**config.mk**
```make
export PLATFORM = ihp-sg13g2
export DESIGN_NAME = cache_l1_nway
export DESIGN_NICKNAME = d
export VERILOG_FILES = /design/src/rtl/cache_l1_nway.sv
export SDC_FILE = /design/constraint.sdc
export NUM_CORES = 1
export LEC_CHECK = 0
export ABC_CLOCK_PERIOD_IN_PS = 4140
export BUFFER_PORTS_ARGS = -buffer_cell sg13g2_buf_2
export CORE_MARGIN = 22
export CORE_UTILIZATION = 48
export DETAILED_ROUTE_END_ITERATION = 10
export PLACE_DENSITY = 0.68
export REMOVE_ABC_BUFFERS = 1
export SLEW_MARGIN = 20
export SYNTH_ARGS = -nofsm -noshare
export SYNTH_HDL_FRONTEND = slang
export SYNTH_SLANG_ARGS = --single-unit
```
**constraint.sdc**
```tcl
create_clock -name clk -period 4.14 [get_ports clk]
set_input_delay 0.621 -clock clk [delete_from_list [all_inputs] [get_ports clk]]
set_output_delay 0.621 -clock clk [all_outputs]
set_load 0.02 [all_outputs]
```
**src/rtl/cache_l1_nway.sv**
```systemverilog
// N-way set-associative write-back, write-allocate L1 data cache with age-based LRU.
// CPU side uses a req/done handshake; memory side moves one word per req/ack.
module cache_l1_nway #(
  parameter int ADDR_W          = 7,
  parameter int DATA_W          = 16,
  parameter int WAYS            = 2,
  parameter int SETS_LOG2       = 1,
  parameter int LINE_WORDS_LOG2 = 1
) (
  input  logic              clk,
  input  logic              reset,
  input  logic              req,
  input  logic              wren,
  input  logic [ADDR_W-1:0] addr,
  input  logic [DATA_W-1:0] data,
  output logic              busy,
  output logic              done,
  output logic              hit,
  output logic [DATA_W-1:0] q,
  output logic              mem_req,
  output logic              mem_we,
  output logic [ADDR_W-1:0] mem_addr,
  output logic [DATA_W-1:0] mem_wdata,
  input  logic              mem_ack,
  input  logic [DATA_W-1:0] mem_rdata
);
  localparam int SETS  = 1 << SETS_LOG2;
  localparam int WORDS = 1 << LINE_WORDS_LOG2;
  localparam int TAG_W = ADDR_W - SETS_LOG2 - LINE_WORDS_LOG2;
  localparam int WAY_W = (WAYS > 1) ? $clog2(WAYS) : 1;

  typedef logic [TAG_W-1:0]           tag_t;
  typedef logic [SETS_LOG2-1:0]       idx_t;
  typedef logic [LINE_WORDS_LOG2-1:0] off_t;
  typedef logic [WAY_W-1:0]           way_t;
  typedef enum logic [1:0] {IDLE, WB, FILL, DONE} state_t;

  state_t            state;
  logic [DATA_W-1:0] line_mem [WAYS][SETS][WORDS];
  tag_t              tag_mem  [WAYS][SETS];
  logic [WAYS-1:0]   valid    [SETS];
  logic [WAYS-1:0]   dirty    [SETS];
  way_t              age      [SETS][WAYS];

  logic [ADDR_W-1:0] r_addr;
  logic              r_wren;
  logic [DATA_W-1:0] r_data;
  way_t              vic;
  off_t              cnt;
  off_t              cnt_nxt;

  tag_t a_tag, r_tag;
  idx_t a_idx, r_idx;
  off_t a_off, r_off;

  assign a_tag   = addr[ADDR_W-1 -: TAG_W];
  assign a_idx   = addr[LINE_WORDS_LOG2 +: SETS_LOG2];
  assign a_off   = addr[LINE_WORDS_LOG2-1:0];
  assign r_tag   = r_addr[ADDR_W-1 -: TAG_W];
  assign r_idx   = r_addr[LINE_WORDS_LOG2 +: SETS_LOG2];
  assign r_off   = r_addr[LINE_WORDS_LOG2-1:0];
  assign cnt_nxt = cnt + off_t'(1);

  logic accept;
  assign accept = req && (state == IDLE);

  logic lk_hit;
  way_t lk_way;
  way_t vc_way;

  // NOTE: every always_comb output gets a default first so no latch is inferred.
  always_comb begin
    lk_hit = 1'b0;
    lk_way = '0;
    for (int w = 0; w < WAYS; w++)
      if (valid[a_idx][w] && tag_mem[w][a_idx] == a_tag) begin
        lk_hit = 1'b1;
        lk_way = way_t'(w);
      end
  end

  // Oldest way by default; the descending scan lets the lowest invalid way win.
  always_comb begin
    vc_way = '0;
    for (int w = 0; w < WAYS; w++)
      if (age[a_idx][w] == way_t'(WAYS - 1)) vc_way = way_t'(w);
    for (int w = WAYS - 1; w >= 0; w--)
      if (!valid[a_idx][w]) vc_way = way_t'(w);
  end

  logic lru_en;
  idx_t lru_set;
  way_t lru_way;

  always_comb begin
    lru_en  = (accept && lk_hit) || (state == DONE);
    lru_set = (state == DONE) ? r_idx : a_idx;
    lru_way = (state == DONE) ? vic : lk_way;
  end

  logic              wr_en;
  way_t              wr_way;
  idx_t              wr_set;
  off_t              wr_off;
  logic [DATA_W-1:0] wr_val;

  always_comb begin
    wr_en  = 1'b0;
    wr_way = vic;
    wr_set = r_idx;
    wr_off = cnt;
    wr_val = mem_rdata;
    case (state)
      IDLE: if (accept && lk_hit && wren) begin
        wr_en  = 1'b1;
        wr_way = lk_way;
        wr_set = a_idx;
        wr_off = a_off;
        wr_val = data;
      end
      FILL: wr_en = mem_req && mem_ack;
      DONE: if (r_wren) begin
        wr_en  = 1'b1;
        wr_off = r_off;
        wr_val = r_data;
      end
      default: ;
    endcase
  end

  // NOTE: line and tag storage carry no reset; valid bits gate every use of them.
  always_ff @(posedge clk) begin
    if (wr_en) line_mem[wr_way][wr_set][wr_off] <= wr_val;
    if (state == DONE) tag_mem[vic][r_idx] <= r_tag;
  end

  // NOTE: sequential state uses non-blocking assignments so all registers sample pre-edge values.
  always_ff @(posedge clk or posedge reset) begin
    if (reset) begin
      state     <= IDLE;
      busy      <= 1'b0;
      done      <= 1'b0;
      hit       <= 1'b0;
      q         <= '0;
      mem_req   <= 1'b0;
      mem_we    <= 1'b0;
      mem_addr  <= '0;
      mem_wdata <= '0;
      r_addr    <= '0;
      r_wren    <= 1'b0;
      r_data    <= '0;
      vic       <= '0;
      cnt       <= '0;
      for (int s = 0; s < SETS; s++) begin
        valid[s] <= '0;
        dirty[s] <= '0;
        for (int w = 0; w < WAYS; w++) age[s][w] <= way_t'(w);
      end
    end else begin
      done <= 1'b0;

      if (lru_en)
        for (int w = 0; w < WAYS; w++)
          if (way_t'(w) == lru_way)
            age[lru_set][w] <= '0;
          else if (age[lru_set][w] < age[lru_set][lru_way])
            age[lru_set][w] <= age[lru_set][w] + way_t'(1);

      case (state)
        IDLE: if (accept) begin
          if (lk_hit) begin
            done <= 1'b1;
            hit  <= 1'b1;
            q    <= wren ? data : line_mem[lk_way][a_idx][a_off];
            if (wren) dirty[a_idx][lk_way] <= 1'b1;
          end else begin
            busy    <= 1'b1;
            hit     <= 1'b0;
            r_addr  <= addr;
            r_wren  <= wren;
            r_data  <= data;
            vic     <= vc_way;
            cnt     <= '0;
            mem_req <= 1'b1;
            if (valid[a_idx][vc_way] && dirty[a_idx][vc_way]) begin
              state     <= WB;
              mem_we    <= 1'b1;
              mem_addr  <= {tag_mem[vc_way][a_idx], a_idx, off_t'(0)};
              mem_wdata <= line_mem[vc_way][a_idx][off_t'(0)];
            end else begin
              state    <= FILL;
              mem_we   <= 1'b0;
              mem_addr <= {a_tag, a_idx, off_t'(0)};
            end
          end
        end
        WB: if (mem_ack) begin
          if (cnt == off_t'(WORDS - 1)) begin
            state    <= FILL;
            cnt      <= '0;
            mem_we   <= 1'b0;
            mem_addr <= {r_tag, r_idx, off_t'(0)};
          end else begin
            cnt       <= cnt_nxt;
            mem_addr  <= {tag_mem[vic][r_idx], r_idx, cnt_nxt};
            mem_wdata <= line_mem[vic][r_idx][cnt_nxt];
          end
        end
        FILL: if (mem_ack) begin
          if (cnt == off_t'(WORDS - 1)) begin
            state   <= DONE;
            mem_req <= 1'b0;
          end else begin
            cnt      <= cnt_nxt;
            mem_addr <= {r_tag, r_idx, cnt_nxt};
          end
        end
        DONE: begin
          valid[r_idx][vic] <= 1'b1;
          dirty[r_idx][vic] <= r_wren;
          done              <= 1'b1;
          hit               <= 1'b0;
          q                 <= r_wren ? r_data : line_mem[vic][r_idx][r_off];
          busy              <= 1'b0;
          state             <= IDLE;
        end
        default: state <= IDLE;
      endcase
    end
  end
endmodule
```
==> results.ini, run 1 <==
[clocking]
clk_pin_slew_ps = 20
post_cts_repair_setup_buffers = 0
clkLatencyLatePin_ps = 300
cts-buffers-inserted = 38
tritoncts = built
clock-sinks = 232
htreeDepth = 3
ctsResizeCount = 0
cts_hold_buf = 0
cts_buffer_depth = 3
cts-root-buf = sg13g2_buf_8

[floorplan]
die_w_um = 270
number_of_top_level_design_ports = 88
design.core.area_um2 = 50400
core.rowCount = 59
well_tap_cell_count = 0
die-area_um2 = 73000
die_height_um = 270
floorplan.initialDensity_pct = 48.7

[outcome]
status = finished, final reports clean

[global_routing]
grt_first_pass_wirelength_mm = 79.3
vias_in_the_first_global_route = 10229
globalRoute.totalOverflow = 0
track_usage_pct = 9.53
antenna_found_initial = 0
largest_net_degree_at_the_start_of_global_routing = 9

[timing]
tns_ps = 0
fmax_ghz = 0.302
final_max_slew_viol_count = 0
hold_violations = 0
setup_slack_ps = 831
period_share_pct = 79.9
slew_headroom_pct = 61.1
worst_clock_skew_ps = 8.75
tightestPinTransition_ps = 975
drv_fanout = 0
finalSetupViolations = 0
rsz0062_at_grt = false
finalCriticalPeriod_ps = 3310

[place]
placed_cells = 1380
preCtsSetupSlack_ps = 569
gp_routability_congestion = 0.508
post_detailed_placement_half_perimeter_wirelength_mm = 40.9
numPortBuffers = 87
placed_cell_area_um2 = 25700

[drt]
drt_pass1_iterations = 4
route.vias.total = 9866
routed_via_density = 6.94
routedWlPerCell_um = 37.7
routed_wirelength_mm = 53.6
drcViolationCount = 0
dr.first_iter.drc_count = 678
postRouteAntennaNets = 0

[synth]
synth-compound-area-share_pct = 9.30
synthXorXnorAreaFrac_pct = 0.591
synthesis.instances = 1149
synth_area_per_cell_um2 = 21.4
synth.yosys.warnings = 1
synth.cell_area_um2 = 24600
yosys-mux-area-fraction_pct = 28.6
yosysSeqAreaShare_pct = 46.3
synth_seq_cells = 232
synthSimpleGateAreaFrac_pct = 8.02
synth_comb_area_leader = multiplexers
distinct_cells_synth = 36

[power_and_ir_drop]
power.share.combinational_pct = 32.6
ir_drop_v = 0.00448
power.static_leakage_nw = 1620
power.net_switching_mw = 2.74
power.sequential.fraction_pct = 48.5
final_power_mw = 10.3
cellInternalPower_mw = 7.59
power_density_nw_per_um2 = 377
p_sw_share_pct = 26.5
share_clk_of_total_power_pct = 18.9

[finish]
leading_cell_types_in_the_layout_fill_and_taps_excluded = sg13g2_dfrbpq_1 (232), sg13g2_mux2_1 (219), sg13g2_tiehi (148)
final_common_cell = sg13g2_dfrbpq_1
layout-area-overhead-vs-synth_pct = 11.5
multi_input_area_um2 = 11400
post_route_cells_drive_above_1_share_pct = 9.71
layout.area.seq_um2 = 11400
final_area_um2 = 27400
finalNetCount = 1464
n_antenna_cell = 0
filler_cell_count = 2655
finish.cell_count_without_fillers = 1421

[critical_path]
crit_required_ps = 4310
worst_r2r_startpoint = tag_mem[1][1]
reg2reg_setup_slack_ps = 1380
worst-path-max-fanout = 8
timing.critical_path.to_type = register
classification_of_the_worst_setup_path = primary input to register
rr_endpoint = line_mem[0][61]
critical_path.startpoint_type = primary input
crit_arrival_ps = 3480
reg2regPathDepth = 9

[worst_hold_path]
min-delay-start = mem_we
hold_end = mem_we
hold_path_depth = 2
hold_class = register to register

[run]
maxCapViolCount = 0

## worst max-delay path by stage
| stage | from | to | slack (ps) | cells after the start |
|---|---|---|---|---|
| 6_report | addr[1] | line_mem[0][61] | 830 | 11 |
| 5_1_grt | addr[1] | line_mem[0][61] | 670 | 11 |
| 4_1_cts | addr[1] | line_mem[0][55] | 860 | 11 |
| 3_5_place_dp | addr[1] | line_mem[0][61] | 570 | 11 |
| 3_3_place_gp | addr[1] | line_mem[0][55] | 620 | 11 |
| 2_1_floorplan | addr[1] | line_mem[0][32] | 1180 | 8 |
## cells by family (layout without fill, tap and decap cells)
logic type / count (synthesis) / count (layout)
multiplexers: 299 / 299
flip-flops: 232 / 232
AND/OR/NAND/NOR: 226 / 226
AO/OA/AOI/OAI: 223 / 223
buffers and inverters: 158 / 283
XOR/XNOR: 10 / 10
other: 1 / 148
## power groups by stage
stage                     logic (mW)  clock network (mW)  registers [mW]
after floorplan                 2.39                   0            5.04
after global placement          3.29                   0            5.02
after detailed placement        3.33                   0            5.04
after CTS                       3.35                1.96            5.02
after global routing            3.61                2.04            5.11
final                           3.37                1.95            5.02
## worst max-delay path, stage by stage
cell and delay (ps):
sg13g2_buf_2 100, sg13g2_buf_1 240, sg13g2_mux2_1 230, sg13g2_xor2_1 120, sg13g2_nor4_2 270, sg13g2_a22oi_1 350
sg13g2_nand3b_1 170, sg13g2_a221oi_1 440, sg13g2_nor2b_2 340, sg13g2_buf_1 350, sg13g2_mux2_1 240
## synth_stat cells
| cell type | instances | area, µm² |
|---|---|---|
| sg13g2_a21o_1 | 20 | 254 |
| sg13g2_a21oi_1 | 69 | 626 |
| sg13g2_a221oi_1 | 21 | 305 |
| sg13g2_a22oi_1 | 42 | 456 |
| sg13g2_and2_1 | 6 | 54.4 |
| sg13g2_and3_1 | 2 | 25.4 |
| sg13g2_buf_1 | 71 | 515 |
| sg13g2_buf_16 | 8 | 363 |
| sg13g2_buf_2 | 15 | 136 |
| sg13g2_buf_4 | 16 | 232 |
| sg13g2_buf_8 | 14 | 330 |
| sg13g2_dfrbpq_1 | 232 | 11400 |
| sg13g2_inv_1 | 33 | 180 |
| sg13g2_inv_2 | 1 | 7.26 |
| sg13g2_mux2_1 | 219 | 3970 |
| sg13g2_mux4_1 | 80 | 3050 |
| sg13g2_nand2_1 | 50 | 363 |
| sg13g2_nand2_2 | 1 | 10.9 |
| sg13g2_nand2b_1 | 22 | 200 |
| sg13g2_nand2b_2 | 1 | 14.5 |
| sg13g2_nand3_1 | 13 | 118 |
| sg13g2_nand3b_1 | 2 | 25.4 |
| sg13g2_nand4_1 | 2 | 21.8 |
| sg13g2_nor2_1 | 35 | 254 |
| sg13g2_nor2b_1 | 50 | 454 |
| sg13g2_nor2b_2 | 3 | 38.1 |
| sg13g2_nor3_1 | 24 | 218 |
| sg13g2_nor3_2 | 1 | 16.3 |
| sg13g2_nor4_1 | 1 | 10.9 |
| sg13g2_nor4_2 | 2 | 43.5 |
| sg13g2_o21ai_1 | 71 | 644 |
| sg13g2_or2_1 | 10 | 90.7 |
| sg13g2_or3_1 | 1 | 12.7 |
| sg13g2_tiehi | 1 | 7.26 |
| sg13g2_xnor2_1 | 2 | 29.0 |
| sg13g2_xor2_1 | 8 | 116 |
## state kept, by name (all words and copies together), names as in the netlist, 2 cells and up
register,cells
line_mem,128
tag_mem,20
mem_wdata,16
q,16
r_data,16
mem_addr,7
r_addr,7
age,4
dirty,4
valid,4
state,2
## metrics by stage
| step | utilization, % | hold WS, ps |
|---|---|---|
| global placement | 51.0 | 278 |
| CTS | 54.3 | 294 |
| floorplan | - | 268 |
| global route | 54.3 | 320 |
| detailed placement | 51.0 | 286 |
| finish | 54.3 | 289 |
## layout make-up
type,instances,share of cell area (%)
tie,148,3.92
clock buffer,41,6.08
timing repair buffer,208,6.10
inverter,34,0.682
multi-input combinational,758,41.7
sequential,232,41.5
## metal layers
| metal | GRT usage (%) | routed length, µm |
|---|---|---|
| Metal2 | 23.0 | 26900 |
| Metal3 | 15.7 | 24600 |
| Metal4 | 0.166 | 2030 |
| Metal5 | 0 | 16 |
(Power assumes the default switching activity.)
==> run 2, diff against run 1 <==
- ABC_CLOCK_PERIOD_IN_PS: 4140 -> 2700
- PLACE_DENSITY: 0.68 -> 0.71
- clock period: 4.14 -> 2.7 ns (I/O delays scaled with it)
==> run 2 against run 1 <==
  * Final cell count rose by 1.3%
  * Power rose by 54%
  * Sequential share of layout area fell by 0.54 points
  * First-iteration DRC count fell by 23%
==> results.ini, run 2 (synthesized netlist as in run 1, its figures left out) <==
[power_and_ir_drop]
power_density_nw_per_um2 = 572  ; was 377 nW/µm²
ir_drop_v = 0.0121  ; was 0.00448 V
power.static_leakage_nw = 1600  ; was 1620 nW

[finish]
leading_cell_types_in_the_layout_fill_and_taps_excluded = sg13g2_dfrbpq_1 (232), sg13g2_mux2_1 (219), sg13g2_tiehi (148)  ; unchanged
n_antenna_cell = 0  ; unchanged
final_common_cell = sg13g2_dfrbpq_1  ; unchanged
layout-area-overhead-vs-synth_pct = 13.0  ; was 11.5%
reg_top3 = line_mem: 128 flops, tag_mem: 20 flops  ; unchanged
finalNetCount = 1483  ; was 1,464
post_route_cells_drive_above_1_share_pct = 11.6  ; was 9.71%
largest_register_ff_count = 128  ; unchanged
regMostFlops = line_mem  ; unchanged
filler_cell_count = 2620  ; was 2,655

[critical_path]
critical_path.startpoint_type = primary input  ; unchanged
classification_of_the_worst_setup_path = primary input to register  ; unchanged
crit_arrival_ps = 2510  ; was 3480 ps
crit_path_start = addr[1]  ; unchanged
reg2reg_setup_slack_ps = 570  ; was 1380 ps
crit_required_ps = 2870  ; was 4310 ps
rr_endpoint = q[9]  ; was line_mem[0][61]
worst_r2r_startpoint = tag_mem[1][0]  ; was tag_mem[1][1]
worst-path-max-fanout = 8  ; unchanged
timing.critical_path.to_type = register  ; unchanged
reg2regPathDepth = 10  ; was 9

[timing]
slew_headroom_pct = 78.9  ; was 61.1%
holdWs_ps = 286  ; was 289 ps
drv_fanout = 0  ; unchanged
finalSetupViolations = 0  ; unchanged
period_share_pct = 86.5
fmax_ghz = 0.428
setup_slack_ps = 364  ; was 831 ps
hold_violations = 0  ; unchanged
finalCriticalPeriod_ps = 2340
worst_clock_skew_ps = 10.7  ; was 8.75 ps
tightestPinTransition_ps = 530  ; was 975 ps
final_max_slew_viol_count = 0  ; unchanged
rsz0062_at_grt = false  ; unchanged

[drt]
drcViolationCount = 0  ; unchanged
dr.first_iter.drc_count = 519  ; was 678
route.vias.total = 9855  ; was 9,866
routed_wirelength_mm = 52.3  ; was 53.6 mm
routedWlPerCell_um = 36.3  ; was 37.7 µm
routed_via_density = 6.84  ; was 6.94
postRouteAntennaNets = 0  ; unchanged
drt_pass1_iterations = 5  ; was 4

[clocking]
clkLatencyLatePin_ps = 290  ; was 300 ps
cts_hold_buf = 0  ; unchanged
cts-root-buf = sg13g2_buf_8  ; unchanged
cts_buffer_depth = 3  ; unchanged
tritoncts = built  ; unchanged
clk_pin_slew_ps = 30  ; was 20 ps
htreeDepth = 3  ; unchanged
clock-sinks = 232  ; unchanged
ctsResizeCount = 0  ; unchanged
cts-buffers-inserted = 38  ; unchanged
post_cts_repair_setup_buffers = 0  ; unchanged

[floorplan]
well_tap_cell_count = 0  ; unchanged
die_w_um = 270  ; unchanged
die_height_um = 270  ; unchanged
core.rowCount = 59  ; unchanged
floorplan.initialDensity_pct = 48.7  ; unchanged
die-area_um2 = 73000  ; unchanged
design.core.area_um2 = 50400  ; unchanged
number_of_top_level_design_ports = 88  ; unchanged

[outcome]
status = finished, final reports clean  ; unchanged

[place]
gp_routability_congestion = 0.509  ; was 0.508
preCtsSetupSlack_ps = 83.8  ; was 569 ps
post_detailed_placement_half_perimeter_wirelength_mm = 40.2  ; was 40.9 mm
numPortBuffers = 87  ; unchanged

[global_routing]
grt_first_pass_wirelength_mm = 78.3  ; was 79.3 mm
track_usage_pct = 9.33  ; was 9.53%
largest_net_degree_at_the_start_of_global_routing = 9  ; unchanged
vias_in_the_first_global_route = 10124  ; was 10,229
antenna_found_initial = 0  ; unchanged
globalRoute.totalOverflow = 0  ; unchanged

[worst_hold_path]
min-delay-start = mem_we  ; unchanged
hold_end = mem_we  ; unchanged
hold_class = register to register  ; unchanged
hold_path_depth = 2  ; unchanged

[run]
maxCapViolCount = 0  ; unchanged

==> run 2: changes by cell type in the layout (fill, tap and decap cells not counted) <==
cell	before	now
sg13g2_buf_4	0	7
sg13g2_buf_2	88	101
sg13g2_buf_1	120	110
sg13g2_buf_8	9	18
==> run 2: critical path: stages <==
cell and delay [ps]:
sg13g2_buf_2 120, sg13g2_buf_8 110, sg13g2_buf_1 150, sg13g2_buf_1 210
sg13g2_nand3_1 100, sg13g2_nand2_1 80, sg13g2_a22oi_1 170, sg13g2_buf_1 190
sg13g2_nor4_2 150, sg13g2_a221oi_1 60, sg13g2_buf_1 160, sg13g2_nand2b_2 250
sg13g2_buf_2 190, sg13g2_mux2_1 150
==> run 2: cell type report <==
type,count,area (µm²),share of cell area (%)
Clock buffer,41,1660,6.00
Timing Repair Buffer,227,2030,7.31
Multi-Input combinational cell,758,11400,41.2
Tie cell,148,1070,3.87
Sequential cell,232,11400,41.0
Inverter,34,187,0.674
==> run 2: routing by layer <==
layer / global-route usage [%] / up-vias / wire [µm]
Metal2: 22.5 / 4639 / 26600
Metal3: 15.3 / 298 / 23600
Metal5: 0.0471 / - / 101
Metal1: - / 4908 / -
Metal4: 0.285 / 10 / 2090
==> run 2: stage by stage <==
step / power (mW) / std cells / utilization [%] / instance area (µm²) / TNS (ps)
2_1_floorplan: 11.4 / 1172 / - / 24000 / -660
3_3_place_gp: 12.8 / 1399 / 51.7 / 26100 / 0
3_5_place_dp: 12.9 / 1399 / 51.7 / 26100 / 0
4_1_cts: 15.9 / 1440 / 55.0 / 27700 / 0
5_1_grt: 16.5 / 1440 / 55.0 / 27700 / 0
6_report: 15.9 / 1440 / 55.0 / 27700 / 0
==> run 2: worst max path at each step <==
stage / to / cells past startpoint
detailed placement: q[9] / 12
finish: line_mem[1][14] / 14
CTS: q[9] / 12
floorplan: line_mem[0][32] / 8
global route: line_mem[1][7] / 14
global placement: q[9] / 12
==> run 2: report_power, final <==
part           total (mW)  internal (mW)  switching [mW]
clock                3.00           1.96            1.03
combinational        5.20           2.94            2.26
sequential           7.69           6.80           0.881
